--- config.mk ---
export PLATFORM = asap7
export DESIGN_NAME = temporal_neuron
export DESIGN_NICKNAME = d
export VERILOG_FILES = /design/src/rtl/temporal_neuron.sv
export SDC_FILE = /design/constraint.sdc
export NUM_CORES = 1
export LEC_CHECK = 0
export BUFFER_PORTS_ARGS = -buffer_cell BUFx3_ASAP7_75t_R
export CAP_MARGIN = 10
export CORE_ASPECT_RATIO = 1.1
export CORE_MARGIN = 0.5
export CORE_UTILIZATION = 55
export CORNER = BC
export DETAILED_ROUTE_END_ITERATION = 16
export PLACE_DENSITY = 0.9
export SYNTH_ARGS = -nofsm -noshare
export SYNTH_HDL_FRONTEND = slang
export SYNTH_SLANG_ARGS = --single-unit
--- constraint.sdc ---
# times in ps, capacitances in fF
create_clock -name clk -period 1090 [get_ports clk]
set_clock_uncertainty 15 [all_clocks]
set_input_delay 0 -clock clk [delete_from_list [all_inputs] [get_ports clk]]
set_output_delay 0 -clock clk [all_outputs]
set_load 5 [all_outputs]
--- src/rtl/temporal_neuron.sv ---
// temporal_neuron
//   Ramp-no-leak (RNL) temporal neuron. It integrates NUM_INPUTS spike lines
//   over one gamma cycle of TIME_PERIOD steps and reports its own firing step
//   in the same temporal code. TIME_PERIOD on out_time means "no spike".
//   The neuron owns the gamma-cycle counter and drives time_val back to the
//   upstream spike_generation stages, so both stages compare against one step.
//
//   Configuration macros:
//     TN_TIME_PERIOD              default for TIME_PERIOD (normally supplied
//                                 by internal_defines.vh; 8 if not defined)
//     TEMPORAL_NEURON_INHIBIT_EN  adds the inhibit input and a sticky
//                                 inhibited flag that suppresses firing
//
// Ports:
//   clk        in   rising-edge clock
//   rst        in   synchronous, active-high reset
//   start      in   begin a gamma cycle (sampled only in IDLE)
//   in_spikes  in   [NUM_INPUTS] spike lines, level, sampled every RUN cycle
//   weights    in   [NUM_INPUTS*WEIGHT_W] unsigned weights, synapse i at
//                   [i*WEIGHT_W +: WEIGHT_W]; stable during RUN
//   threshold  in   [POT_W] firing threshold; stable during RUN
//   inhibit    in   (TEMPORAL_NEURON_INHIBIT_EN only) block firing
//   time_val   out  [TW] current time step
//   busy       out  high in RUN and DONE
//   out_spike  out  one-cycle pulse on the cycle after the threshold crossing
//   out_time   out  [TW] firing step, TIME_PERIOD if the neuron did not fire
//   out_valid  out  one-cycle pulse in DONE; out_time is final while high

`ifndef TN_TIME_PERIOD
`define TN_TIME_PERIOD 8
`endif

module temporal_neuron #(
    parameter int NUM_INPUTS  = 8,
    parameter int TIME_PERIOD = `TN_TIME_PERIOD,
    parameter int WEIGHT_W    = 3,
    parameter int TW          = $clog2(TIME_PERIOD) + 1,
    parameter int POT_W       = WEIGHT_W + $clog2(NUM_INPUTS) + $clog2(TIME_PERIOD) + 1
) (
    input  logic                           clk,
    input  logic                           rst,
    input  logic                           start,
    input  logic [NUM_INPUTS-1:0]          in_spikes,
    input  logic [NUM_INPUTS*WEIGHT_W-1:0] weights,
    input  logic [POT_W-1:0]               threshold,
`ifdef TEMPORAL_NEURON_INHIBIT_EN
    input  logic                           inhibit,
`endif
    output logic [TW-1:0]                  time_val,
    output logic                           busy,
    output logic                           out_spike,
    output logic [TW-1:0]                  out_time,
    output logic                           out_valid
);

    localparam logic [TW-1:0] LAST_STEP = TW'(TIME_PERIOD - 1);
    localparam logic [TW-1:0] NO_SPIKE  = TW'(TIME_PERIOD);

    typedef enum logic [1:0] {IDLE, RUN, DONE} state_t;

    state_t                  state;
    logic [NUM_INPUTS-1:0]   arrived;
    logic [NUM_INPUTS-1:0]   arrived_next;
    logic [POT_W-1:0]        potential;
    logic [POT_W-1:0]        contrib;
    logic [POT_W:0]          pot_sum;
    logic [POT_W-1:0]        pot_next;
    logic                    fired;
    logic                    fire_enable;
    logic                    fire_now;

`ifdef TEMPORAL_NEURON_INHIBIT_EN
    logic inhibited;
    // Inhibit seen on the same edge as a crossing already blocks that fire.
    assign fire_enable = !(inhibited || inhibit);
`else
    assign fire_enable = 1'b1;
`endif

    // NOTE: every variable gets a default before the loop/branches so the
    // combinational block cannot infer a latch.
    always_comb begin
        // A line counts from its first high cycle to the end of the gamma
        // cycle: the ramp keeps adding its weight every step.
        arrived_next = arrived | in_spikes;
        contrib      = '0;
        for (int i = 0; i < NUM_INPUTS; i++) begin
            if (arrived_next[i])
                contrib = contrib + POT_W'(weights[i*WEIGHT_W +: WEIGHT_W]);
        end
        // One extra bit catches the carry so the potential saturates
        // instead of wrapping.
        pot_sum  = {1'b0, potential} + {1'b0, contrib};
        pot_next = pot_sum[POT_W] ? {POT_W{1'b1}} : pot_sum[POT_W-1:0];
        fire_now = (pot_next >= threshold) && !fired && fire_enable;
    end

    // NOTE: all state uses non-blocking assignments so every register samples
    // the pre-edge values, independent of statement order.
    always_ff @(posedge clk) begin
        if (rst) begin
            state     <= IDLE;
            time_val  <= '0;
            busy      <= 1'b0;
            out_spike <= 1'b0;
            out_valid <= 1'b0;
            out_time  <= NO_SPIKE;
            potential <= '0;
            fired     <= 1'b0;
            arrived   <= '0;
`ifdef TEMPORAL_NEURON_INHIBIT_EN
            inhibited <= 1'b0;
`endif
        end else begin
            // Pulse outputs default low; only the cycle that sets them holds them.
            out_spike <= 1'b0;
            out_valid <= 1'b0;
            case (state)
                IDLE: begin
                    if (start) begin
                        state     <= RUN;
                        busy      <= 1'b1;
                        time_val  <= '0;
                        potential <= '0;
                        fired     <= 1'b0;
                        arrived   <= '0;
                        out_time  <= NO_SPIKE;
`ifdef TEMPORAL_NEURON_INHIBIT_EN
                        inhibited <= 1'b0;
`endif
                    end
                end
                RUN: begin
                    arrived   <= arrived_next;
                    potential <= pot_next;
`ifdef TEMPORAL_NEURON_INHIBIT_EN
                    inhibited <= inhibited | inhibit;
`endif
                    if (fire_now) begin
                        fired     <= 1'b1;
                        out_time  <= time_val;
                        out_spike <= 1'b1;
                    end
                    // time_val holds on the last step so it never shows
                    // TIME_PERIOD while busy.
                    if (time_val == LAST_STEP) begin
                        state     <= DONE;
                        out_valid <= 1'b1;
                    end else begin
                        time_val  <= time_val + TW'(1);
                    end
                end
                DONE: begin
                    state <= IDLE;
                    busy  <= 1'b0;
                end
                default: begin
                    state <= IDLE;
                    busy  <= 1'b0;
                end
            endcase
        end
    end

endmodule

--- asap7_excerpts/config.mk ---
# Some lines of asap7/config.mk
# The design's config.mk overrides what is set with ?=.
export DONT_USE_CELLS          = *x1p*_ASAP7* *xp*_ASAP7*
export DONT_USE_CELLS          += SDF* ICG*
export MIN_ROUTING_LAYER       ?= M2
export MIN_CLK_ROUTING_LAYER   ?= M4
export MAX_ROUTING_LAYER       ?= M7
--- asap7_excerpts/tech.lef ---
# Some lines of asap7/lef/asap7_tech_1x_201209.lef
LAYER M2
  TYPE ROUTING ;
  DIRECTION HORIZONTAL ;
  WIDTH 0.018 ;
  PITCH 0.045 0.036 ;
END M2
LAYER M3
  TYPE ROUTING ;
  DIRECTION VERTICAL ;
  PITCH 0.036 ;
  WIDTH 0.018 ;
END M3
LAYER M4
  TYPE ROUTING ;
  DIRECTION HORIZONTAL ;
  PITCH 0.048 ;
  WIDTH 0.024 ;
END M4
LAYER M5
  TYPE ROUTING ;
  DIRECTION VERTICAL ;
  PITCH 0.048 ;
  WIDTH 0.024 ;
END M5
LAYER M6
  TYPE ROUTING ;
  DIRECTION HORIZONTAL ;
  PITCH 0.064 ;
  WIDTH 0.032 ;
END M6
LAYER M7
  TYPE ROUTING ;
  DIRECTION VERTICAL ;
  PITCH 0.064 ;
  WIDTH 0.032 ;
  TYPE ROUTING ;
  DIRECTION VERTICAL ;
END M7
# Some lines of asap7/lef/asap7sc7p5t_28_R_1x_220121a.lef
SITE asap7sc7p5t
  CLASS CORE ;
  SIZE 0.054 BY 0.270 ;
END asap7sc7p5t
--- asap7_excerpts/setRC.tcl ---
# Some lines of asap7/setRC.tcl
# kohm/um and fF/um, for estimates until the routed wires are extracted.
set_layer_rc -layer M2 -resistance 4.62311E-02 -capacitance 1.84542E-01
set_layer_rc -layer M3 -resistance 3.63251E-02 -capacitance 1.53955E-01
set_layer_rc -layer M4 -resistance 2.03083E-02 -capacitance 1.89434E-01
set_layer_rc -layer M5 -resistance 1.93005E-02 -capacitance 1.71593E-01
set_layer_rc -layer M6 -resistance 1.18619E-02 -capacitance 1.76146E-01
set_layer_rc -layer M7 -resistance 1.25311E-02 -capacitance 1.47030E-01
set_wire_rc -signal -resistance 3.23151E-02 -capacitance 1.73323E-01
set_wire_rc -clock -resistance 5.13971E-02 -capacitance 1.44549E-01
--- asap7_excerpts/cells.lib ---
/* Parts of the Liberty data used for synthesis and timing (excerpt, values as in the source). It
   holds, for a selection of cell families, the type with the most total area after synthesis. Some
   cells of the worst setup path after synthesis are included. Delay tables are given for some arcs
   of that path, cut to the rows and columns near its slews and loads. Of an arc's conditions, only
   those that set its delay on the path are kept. All files have the units and conditions of the
   first. Everything else is left out. */
/* asap7/lib/NLDM/asap7sc7p5t_INVBUF_RVT_FF_nldm_220122.lib.gz */
library (asap7sc7p5t_INVBUF_RVT_FF_nldm_211120) {
  delay_model : table_lookup;
  capacitive_load_unit (1,ff);
  leakage_power_unit : "1pW";
  time_unit : "1ps";
  voltage_unit : "1V";
  input_threshold_pct_fall : 50;
  input_threshold_pct_rise : 50;
  nom_temperature : 0;
  nom_voltage : 0.77;
  output_threshold_pct_fall : 50;
  output_threshold_pct_rise : 50;
  slew_lower_threshold_pct_fall : 10;
  slew_lower_threshold_pct_rise : 10;
  slew_upper_threshold_pct_fall : 90;
  slew_upper_threshold_pct_rise : 90;
  operating_conditions (PVT_0P77V_0C) {
    process : 1;
    temperature : 0;
    voltage : 0.77;
  }
  lu_table_template (delay_template_7x7_x1) {
    variable_1 : input_net_transition;
    variable_2 : total_output_net_capacitance;
  }
  cell (INVx1_ASAP7_75t_R) {
    area : 0.04374;
    leakage_power () {
      value : 32.6162;
    }
    pin (Y) {
      direction : output;
      function : "!A";
      timing () {
        related_pin : "A";
        timing_sense : negative_unate;
        timing_type : combinational;
        cell_rise (delay_template_7x7_x1) {
          index_1 ("5, 10");
          index_2 ("2.88, 5.76, 11.52");
          values ( \
            "10.9386, 18.4988, 33.611", \
            "12.5882, 20.1878, 35.2695" \
          );
        }
      }
    }
    pin (A) {
      direction : input;
      capacitance : 0.683716;
      rise_capacitance : 0.683678;
      fall_capacitance : 0.683716;
    }
  }
}
/* asap7/lib/NLDM/asap7sc7p5t_OA_RVT_FF_nldm_211120.lib.gz */
library (asap7sc7p5t_OA_RVT_FF_nldm_211120) {
  lu_table_template (delay_template_7x7_x1) {
    variable_1 : input_net_transition;
    variable_2 : total_output_net_capacitance;
  }
  cell (OA211x2_ASAP7_75t_R) {
    area : 0.11664;
    pin (Y) {
      direction : output;
      function : "(A1 * B * C) + (A2 * B * C)";
      timing () {
        related_pin : "A2";
        timing_sense : positive_unate;
        timing_type : combinational;
        cell_fall (delay_template_7x7_x1) {
          index_1 ("5, 10, 20");
          index_2 ("1.44, 2.88");
          values ( \
            "22.2619, 25.0591", \
            "23.5575, 26.3436", \
            "26.6167, 29.4031" \
          );
        }
      }
    }
    pin (A1) {
      direction : input;
      capacitance : 0.541166;
      rise_capacitance : 0.536639;
      fall_capacitance : 0.541166;
    }
    pin (A2) {
      direction : input;
      capacitance : 0.570419;
      rise_capacitance : 0.570067;
      fall_capacitance : 0.570419;
    }
    pin (B) {
      direction : input;
      capacitance : 0.437017;
      rise_capacitance : 0.437017;
      fall_capacitance : 0.430291;
    }
    pin (C) {
      direction : input;
      capacitance : 0.447261;
      rise_capacitance : 0.447261;
      fall_capacitance : 0.439142;
    }
  }
  cell (OA21x2_ASAP7_75t_R) {
    area : 0.10206;
    leakage_power () {
      value : 118.393;
    }
    pin (Y) {
      direction : output;
      function : "(A1 * B) + (A2 * B)";
    }
    pin (A1) {
      direction : input;
      capacitance : 0.618357;
      rise_capacitance : 0.61012;
      fall_capacitance : 0.618357;
    }
    pin (A2) {
      direction : input;
      capacitance : 0.64849;
      rise_capacitance : 0.64849;
      fall_capacitance : 0.648421;
    }
    pin (B) {
      direction : input;
      capacitance : 0.636321;
      rise_capacitance : 0.636321;
      fall_capacitance : 0.629252;
    }
  }
}
/* asap7/lib/NLDM/asap7sc7p5t_SIMPLE_RVT_FF_nldm_211120.lib.gz */
library (asap7sc7p5t_SIMPLE_RVT_FF_nldm_250407) {
  lu_table_template (delay_template_7x7) {
    variable_1 : input_net_transition;
    variable_2 : total_output_net_capacitance;
  }
  cell (FAx1_ASAP7_75t_R) {
    area : 0.20412;
    cell_leakage_power : 145.43;
    leakage_power () {
      value : 145.43;
    }
    pin (CON) {
      direction : output;
      function : "(!A * !B) + (!A * !CI) + (!B * !CI)";
      timing () {
        related_pin : "B";
        timing_sense : negative_unate;
        timing_type : combinational;
        when : "(!A * CI)";
        cell_rise (delay_template_7x7) {
          index_1 ("5, 10, 20");
          index_2 ("1.44, 2.88, 5.76");
          values ( \
            "18.8182, 26.2972, 41.0202", \
            "20.2073, 27.7432, 42.5337", \
            "23.1567, 30.7468, 45.6211" \
          );
        }
      }
    }
    pin (SN) {
      direction : output;
      function : "(A * B * !CI) + (A * !B * CI) + (!A * B * CI) + (!A * !B * !CI)";
    }
    pin (A) {
      direction : input;
      capacitance : 2.04328;
      rise_capacitance : 2.04328;
      fall_capacitance : 2.0414;
    }
    pin (B) {
      direction : input;
      capacitance : 2.24198;
      rise_capacitance : 2.23871;
      fall_capacitance : 2.24198;
    }
    pin (CI) {
      direction : input;
      capacitance : 1.65129;
      rise_capacitance : 1.64904;
      fall_capacitance : 1.65129;
    }
  }
  cell (OR3x1_ASAP7_75t_R) {
    area : 0.08748;
    pin (Y) {
      direction : output;
      function : "(A) + (B) + (C)";
      timing () {
        related_pin : "B";
        timing_sense : positive_unate;
        timing_type : combinational;
        cell_fall (delay_template_7x7) {
          index_1 ("5, 10, 20, 40");
          index_2 ("0.72, 1.44, 2.88");
          values ( \
            "19.2169, 21.7814, 26.0397", \
            "20.2748, 22.8326, 27.0857", \
            "22.4748, 25.0305, 29.2927", \
            "25.9875, 28.6273, 33.0291" \
          );
        }
      }
    }
    pin (A) {
      direction : input;
      capacitance : 0.653695;
      rise_capacitance : 0.653695;
      fall_capacitance : 0.652467;
    }
    pin (B) {
      direction : input;
      capacitance : 0.613187;
      rise_capacitance : 0.60146;
      fall_capacitance : 0.613187;
    }
    pin (C) {
      direction : input;
      capacitance : 0.646268;
      rise_capacitance : 0.633163;
      fall_capacitance : 0.646268;
    }
  }
  cell (XNOR2x2_ASAP7_75t_R) {
    area : 0.16038;
    cell_leakage_power : 154.365;
    leakage_power () {
      value : 154.365;
    }
    pin (Y) {
      direction : output;
      function : "(A * B) + (!A * !B)";
    }
    pin (A) {
      direction : input;
      capacitance : 1.08224;
      rise_capacitance : 1.07583;
      fall_capacitance : 1.08224;
    }
    pin (B) {
      direction : input;
      capacitance : 1.01434;
      rise_capacitance : 1.01434;
      fall_capacitance : 0.918217;
    }
  }
}
/* asap7/lib/NLDM/asap7sc7p5t_SEQ_RVT_FF_nldm_220123.lib */
library (asap7sc7p5t_SEQ_RVT_FF_nldm_220123) {
  lu_table_template (delay_template_7x7) {
    variable_1 : input_net_transition;
    variable_2 : total_output_net_capacitance;
  }
  cell (DFFHQNx1_ASAP7_75t_R) {
    area : 0.2916;
    leakage_power () {
      value : 150.698;
    }
    pin (QN) {
      direction : output;
      function : "IQN";
      timing () {
        related_pin : "CLK";
        timing_sense : non_unate;
        timing_type : rising_edge;
        cell_rise (delay_template_7x7) {
          index_1 ("5, 10");
          index_2 ("1.44, 2.88");
          values ( \
            "37.0862, 42.5329", \
            "38.6193, 44.0722" \
          );
        }
      }
    }
    pin (CLK) {
      direction : input;
      capacitance : 0.52201;
      rise_capacitance : 0.517449;
      fall_capacitance : 0.52201;
    }
    pin (D) {
      direction : input;
      capacitance : 0.62135;
      rise_capacitance : 0.62135;
      fall_capacitance : 0.619256;
    }
    ff (IQN,IQNN) {
      clocked_on : "CLK";
      next_state : "!D";
    }
  }
}
# Yosys cells after proc, flatten, opt, wreduce, memory -nomap -nowiden
# Cells that the tools add are included.
# Widths: inputs -> output; s select.
[op_classes]
addsub = 9
order_cmp = 1
eq_ne = 6
muxes = 29
bitwise_logic = 2
reduce_logical = 10
[op_table]
columns = ["cell", "count"]
rows = [
  ["$mux 10", 9],
  ["$add 10x3->10", 7],
  ["$pmux 10 s2", 1],
  ["$mux 4", 4],
  ["$pmux 4 s2", 2],
  ["$pmux 8 s2", 1],
  ["$add 10x10->11", 1],
  ["$ge 10x10->1", 1],
  ["$mux 8", 1],
  ["$ne 2x2->1 const B", 4],
  ["$or 8x8->8", 1],
  ["$reduce_and 2->1", 3],
  ["$reduce_and 3->1", 2],
  ["$mux 1", 5],
  ["$add 4x1->4 const B", 1],
  ["$eq 4x3->1 const B", 1],
  ["$mux 2", 2],
  ["$pmux 1 s2", 2],
  ["$pmux 2 s2", 1],
  ["$mux 3", 1],
  ["$eq 2x1->1 const B", 1],
  ["$logic_not 2->1", 1],
  ["$reduce_bool 2->1", 1],
  ["$reduce_or 2->1", 1],
  ["other kinds (3)", 3],
]
[word_totals]
regBits = 32
inputBits = 45
output_inout_bits = 11
elab_cells = 66

# Longest topological paths before layout
[logic_depth]
word_depth = 22
mapped_depth = 40
mapped_depth_nobuf = 40

# Worst setup path after synthesis
# OpenSTA, ideal clock, no wires.
[synth_path]
kind = "register to register"
startpoint = "register arrived[0]"
endpoint = "register out_time[0]"
setup_time_ps = 8.8
arrival_time_ps = 889.7
t_required_ps = 1066.2
slack_ps = 176.4
stages_incl_launch_ff = 41
n_path_buf = 0
synth_period_minus_slack_ps = 913.6
path_cell_list = "DFFHQNx1 > INVx1 > OR2x2 > AND2x2 > FAx1 > AO21x1 > INVx1 > FAx1 > NAND2x1 > OA21x2 > FAx1 > XOR2x2 > NOR2x1 > OR3x1 > AND2x2 > FAx1 > NAND2x1 > OA21x2 > (+5 left out) > FAx1 > INVx1 > OA21x2 > OA21x2 > INVx2 > FAx1 > INVx1 > OR3x1 > AO32x1 > MAJx2 > MAJx2 > OA21x2 > XNOR2x2 > AO21x1 > OR3x1 > AO21x2 > OA211x2 > OR3x2"
[synth_via]
elab_chain_cells = 22
[synth_lines]
columns = ["element", "line_no", "text"]
rows = [
  ["start, declared", "62", "logic [NUM_INPUTS-1:0] arrived;"],
  ["start signal, assigned", "134", "arrived <= arrived_next;"],
  ["$or 8x8->8 (*)", "85", "arrived_next = arrived | in_spikes;"],
  ["$mux 3 (*)", "88", "if (arrived_next[i])"],
  ["$add 10x3->10", "89", "contrib = contrib + POT_W'(weights[i*WEIGHT_W +: WEIGHT_W]);"],
  ["$mux 10 (*)", "88", ""],
  ["$add 10x3->10", "89", ""],
  ["$mux 10 (*)", "88", ""],
  ["$add 10x3->10", "89", ""],
  ["$mux 10 (*)", "88", ""],
  ["(+6 left out)", "-", ""],
  ["$add 10x3->10", "89", ""],
  ["$mux 10 (*)", "88", ""],
  ["$add 10x10->11 (*)", "93", "pot_sum = {1'b0, potential} + {1'b0, contrib};"],
  ["$mux 10 (*)", "94", "pot_next = pot_sum[POT_W] ? {POT_W{1'b1}} : pot_sum[POT_W-1:0];"],
  ["$ge 10x10->1 (*)", "95", "fire_now = (pot_next >= threshold) && !fired && fire_enable;"],
  ["$logic_and 1x1->1 (*)", "95", ""],
  ["$ne 2x2->1 (no line) (*)", "-", ""],
  ["$reduce_and 3->1 (no line) (*)", "-", ""],
  ["end signal, assigned", "141", "out_time <= time_val;"],
  ["end, declared", "52", "output logic [TW-1:0] out_time,"],
]
# Every way passes the cells marked *; elsewhere a longest branch is shown, timed or not.
# A chain may end at the register's enable or synchronous reset.

# Final worst setup path
[layout_path]
startpoint = "register arrived[0]"
endpoint = "register fired"
[layout_via]
elab_chain_cells = 22
[layout_lines]
columns = ["element", "line_no", "text"]
rows = [
  ["$or 8x8->8 (*)", "85", ""],
  ["$mux 3 (*)", "88", ""],
  ["$add 10x3->10", "89", ""],
  ["$mux 10 (*)", "88", ""],
  ["$add 10x3->10", "89", ""],
  ["$mux 10 (*)", "88", ""],
  ["$add 10x3->10", "89", ""],
  ["$mux 10 (*)", "88", ""],
  ["(+6 left out)", "-", ""],
  ["$add 10x3->10", "89", ""],
  ["$mux 10 (*)", "88", ""],
  ["$add 10x10->11 (*)", "93", ""],
  ["$mux 10 (*)", "94", ""],
  ["$ge 10x10->1 (*)", "95", ""],
  ["$logic_and 1x1->1 (*)", "95", ""],
  ["$ne 2x2->1 (no line) (*)", "-", ""],
  ["$reduce_and 3->1 (no line) (*)", "-", ""],
  ["end signal, assigned", "109", "fired <= 1'b0;"],
  ["end signal, assigned", "125", "fired <= 1'b0;"],
  ["end signal, assigned", "140", "fired <= 1'b1;"],
  ["end, declared", "68", "logic fired;"],
]
# Marked as above.

# Cells and area after synthesis, for the excerpt's cell types
[synth_cells_by_type]
columns = ["cell", "count", "area_um2"]
rows = [
  ["DFFHQNx1", 32, 9.331],
  ["FAx1", 17, 3.470],
  ["XNOR2x2", 20, 3.208],
  ["INVx1", 57, 2.493],
  ["OA21x2", 24, 2.449],
  ["OA211x2", 20, 2.333],
  ["OR3x1", 15, 1.312],
  ["other types (31)", 213, 22.060],
  ["total", 398, 46.656],
]

# Cell delays on the worst setup path before layout
# OpenSTA, ideal clock, no wires.
[synth_path_start]
kind = "register to register"
launch_clock_arrival_ps = 0.0
[synth_path_arcs]
columns = ["cell", "arc", "edges", "in_slew_ps", "fanout", "load_cap_fF", "cell_delay_ps", "out_arrival_ps"]
rows = [
  ["DFFHQNx1", "CLK->QN", "rise->rise", 0.0, 2, 1.74, 36.7, 36.7],
  ["INVx1", "A->Y", "rise->fall", 19.1, 3, 2.42, 12.8, 49.4],
  ["OR2x2", "A->Y", "fall->fall", 16.0, 2, 1.19, 18.7, 68.2],
  ["AND2x2", "B->Y", "fall->fall", 7.5, 2, 3.33, 17.6, 85.8],
  ["FAx1", "B->CON", "fall->rise", 11.8, 1, 1.65, 21.8, 107.6],
  ["FAx1", "CON->SN", "rise->fall", 34.3, 1, 0.61, 12.5, 120.0],
  ["AO21x1", "A1->Y", "fall->fall", 18.1, 1, 0.68, 18.0, 138.0],
  ["INVx1", "A->Y", "fall->rise", 7.2, 2, 2.89, 11.7, 149.7],
  ["FAx1", "B->SN", "rise->fall", 19.0, 1, 1.05, 34.2, 183.9],
  ["NAND2x1", "A->Y", "fall->rise", 23.8, 1, 0.64, 12.8, 196.7],
  ["OA21x2", "B->Y", "rise->rise", 13.1, 2, 3.33, 20.9, 217.6],
  ["FAx1", "B->CON", "rise->fall", 14.4, 2, 2.33, 21.6, 239.2],
  ["(+21 left out)", "-", "-", "-", "-", "-", "-", "-"],
  ["INVx1", "A->Y", "rise->fall", 59.5, 2, 1.10, 12.7, 651.4],
  ["OR3x1", "B->Y", "fall->fall", 16.8, 1, 0.51, 21.0, 672.5],
  ["AO32x1", "A3->Y", "fall->fall", 8.8, 1, 1.08, 23.9, 696.4],
  ["MAJx2", "C->Y", "fall->fall", 10.4, 2, 2.00, 21.9, 718.3],
  ["MAJx2", "C->Y", "fall->fall", 10.5, 4, 3.76, 24.8, 743.1],
  ["OA21x2", "A2->Y", "fall->fall", 14.7, 4, 3.94, 23.7, 766.8],
  ["XNOR2x2", "B->Y", "fall->fall", 14.3, 1, 0.63, 19.1, 785.9],
  ["AO21x1", "B->Y", "fall->fall", 6.6, 1, 0.61, 15.0, 800.9],
  ["OR3x1", "B->Y", "fall->fall", 6.7, 2, 1.73, 23.0, 823.9],
  ["AO21x2", "A2->Y", "fall->fall", 13.5, 4, 2.34, 20.7, 844.5],
  ["OA211x2", "A2->Y", "fall->fall", 10.4, 1, 0.61, 22.1, 866.6],
  ["OR3x2", "B->Y", "fall->fall", 9.3, 1, 0.62, 23.1, 889.7],
]
[synth_capture]
arrival_time_ps = 889.7
t_required_ps = 1066.2
slack_ps = 176.4

==> results.yml <==
sta:
  setup_viol: 0
  hold_violations: 0
  min_period_over_period_pct: 87.7
  rsz0062_at_grt: "no"
  clock.fmax_mhz: 1050
  slew_violations: 0
  final.setup.tns_ps: 0
  slew_headroom_pct: 70.5
  worst-slew-pin-transition_ps: 94.4
  period_minus_slack_ps: 956
clock_tree:
  clock_sinks: 32
  cts_root_buf: "BUFx2"
  post_cts_resize_count: 0
  cts_max_path_buffers: 2
  clkTransAtPathRegs_ps: 27
  h-tree-depth: 2
  insertion_delay_ps: 39
  tritoncts: "built"
  cts_buffers: 5
  ctsHoldBuffers: 33
  postCtsSetupBuffers: 0
setup_path:
  crit_type: "flip-flop to flip-flop"
  r2r-start: "arrived[0]"
  cp.arrival_ps: 972
  critPathMaxStageDelay_ps: 44
  crit_fanout: 5
  crit_required_ps: 1106
  r2r-end: "fired"
  r2r_slack_ps: 134
  crit_top_cell: "OA21x2"
  crit_path_end_kind: "flip-flop"
  startpoint_type: "flip-flop"
  critPathSlowestCell: "DFFHQNx1"
  r2r_cells: 41
cells_and_area:
  antennaDiodeCount: 0
  final_area_um2: 56.1
  multi_input_area_um2: 33.7
  drive_above_1_share_pct: 46.2
  seq_area_um2: 9.33
  fillers: 430
  layout.nets: 544
  area_growth_syn_to_layout_pct: 20.2
synthesis:
  synthTopCellsByCount: "INVx1 (57), DFFHQNx1 (32), AO21x1 (26), AND2x2 (25), OA21x2 (24)"
  yosysSeqAreaShare_pct: 20.0
  yosys_warnings: 1
  ys_seq_elements: 32
  synth_top_cells_by_area: "DFFHQNx1 (20%), FAx1 (7.4%), XNOR2x2 (6.9%)"
  synth-xor-area-share_pct: 9.66
  synth_comb_area_leader: "compound AO/OA/AOI/OAI gates"
  synth_compound_area_share_pct: 28.6
  synthArstFlopShare_pct: 0
  yosysTopAreaCell: "DFFHQNx1"
  yosysMostFrequentCell: "INVx1"
  synthAdderAreaFrac_pct: 9.69
  syn_inst: 398
  synthSimpleGateAreaFrac_pct: 24.2
  synthDistinctLibCells: 38
  netlist_area_um2: 46.7
  synth.avg_cell_area_um2: 0.117
  synth_ff_type: "DFFHQNx1"
  synth_top_area_share_pct: 20.0
  syn_nets: 460
floorplan:
  core_area_um2: 82.2
  fp-row-count: 35
  pin_count: 56
  start_util_pct: 56.8
  dieArea_um2: 104
  die_w_um: 9.78
  die_h_um: 10.7
grt:
  track_usage_pct: 11.1
  grt_max_degree: 19
  grt_pass1_wl_um: 1540
  gr-total-overflow: 0
  grt_pass1_vias: 3799
placed_design:
  place_area_um2: 52.6
  io_buffers: 55
  hpwlAfterDp_um: 725
  gp_congestion: 0.595
min_path:
  hp-class: "primary input to flip-flop"
  hold_end: "out_time[3]"
  hold_depth: 5
  hold_start: "threshold[9]"
drt:
  drt_pre_antenna_iters: 4
  drc: 0
  vias: 3801
  drt_iter0_markers: 58
  routed_wl_um: 907
  ant_nets: 0
  drt-wirelength-per-cell_um: 1.64
  avgViaCountPerCell: 6.87
power:
  p_sw_share_pct: 41.2
  pwr-share-comb_pct: 70.2
  p_leak_nw: 38.2
  p_int_mw: 0.194
  power.density_nw_per_um2: 5890
  irDropWorstVdd_mv: 1.97
  p_clk_share_pct: 12.8
  p_switching_mw: 0.136
  seqPwrFrac_pct: 17.0
job:
  max-cap-violations: 0
run_status:
  status: "completed"
worst max path at each step:
stage / to / startpoint / slack, ps / depth (start not counted)
floorplan: out_time[0] / arrived[0] / 176 / 40
global placement: out_time[1] / arrived[0] / 160 / 40
detailed placement: out_time[0] / arrived[0] / 137 / 40
CTS: fired / arrived[0] / 136 / 41
global route: fired / arrived[0] / 98 / 41
finish: fired / arrived[0] / 134 / 41
power groups by stage:
stage / clock network, mW / logic [mW] / registers (mW)
floorplan: 0 / 0.206 / 0.0570
global placement: 0 / 0.222 / 0.0576
detailed placement: 0 / 0.226 / 0.0578
CTS: 0.0423 / 0.231 / 0.0560
global route: 0.0434 / 0.241 / 0.0564
finish: 0.0423 / 0.232 / 0.0560
metrics by stage:
step           hold WS (ps)  power [mW]  cells  setup WS (ps)  util (%)
2_1_floorplan         -2.12       0.263    398            176         -
3_3_place_gp          0.938       0.280    512            160      64.0
3_5_place_dp           1.31       0.283    512            137      64.0
4_1_cts               0.228       0.329    553            136      68.3
5_1_grt                1.97       0.341    553           98.1      68.3
6_report              0.996       0.330    553            134      68.3
metal layers:
layer,vias to the layer above,GRT usage (%),wire length [um]
M6,0,0,0
M2,2054,22.0,306
M7,-,0,0
M1,1492,-,-
M5,0,2.14,28
M4,49,2.31,70
M3,206,26.4,502
kinds of logic after synthesis:
family / count (synthesis)
AND/OR/NAND/NOR: 125
buffers and inverters: 72
adder cells (fa/ha/maj): 25
XOR/XNOR: 28
flip-flops: 32
AO/OA/AOI/OAI: 116
sequential cells by signal, indices dropped and copies added, names as in the netlist:
signal and cells:
potential 10, arrived 8, out_time 4, time_val 4, state 2, busy 1, fired 1, out_spike 1
out_valid 1
placed cells by master (no fill, tap or decap), types with 20 or more instances in the layout:
cell type	instances
DFFHQNx1	32
INVx1	57
BUFx2	38
OA21x2	24
NOR2x1	22
AO21x1	26
XNOR2x2	20
AND2x2	25
OA211x2	20
BUFx3	55
worst max-delay path: cells and delay by family, from the launching register on:
family | cells | cell delay [ps]
AND/OR/NAND/NOR | 10 | 165
adder cells (fa/ha/maj) | 9 | 291
XOR/XNOR | 3 | 76
AO/OA/AOI/OAI | 13 | 274
flip-flops | 1 | 44
buffers and inverters | 6 | 77
layout make-up:
cell class	count	area share (%)
Clock buffer	7	1.85
Clock inverter	1	0.130
Inverter	61	4.86
Multi-Input combinational cell	294	60.0
Sequential cell	32	16.6
Tap cell	70	3.64
Timing Repair Buffer	88	12.9
Power figures use the tool's default switching activity.
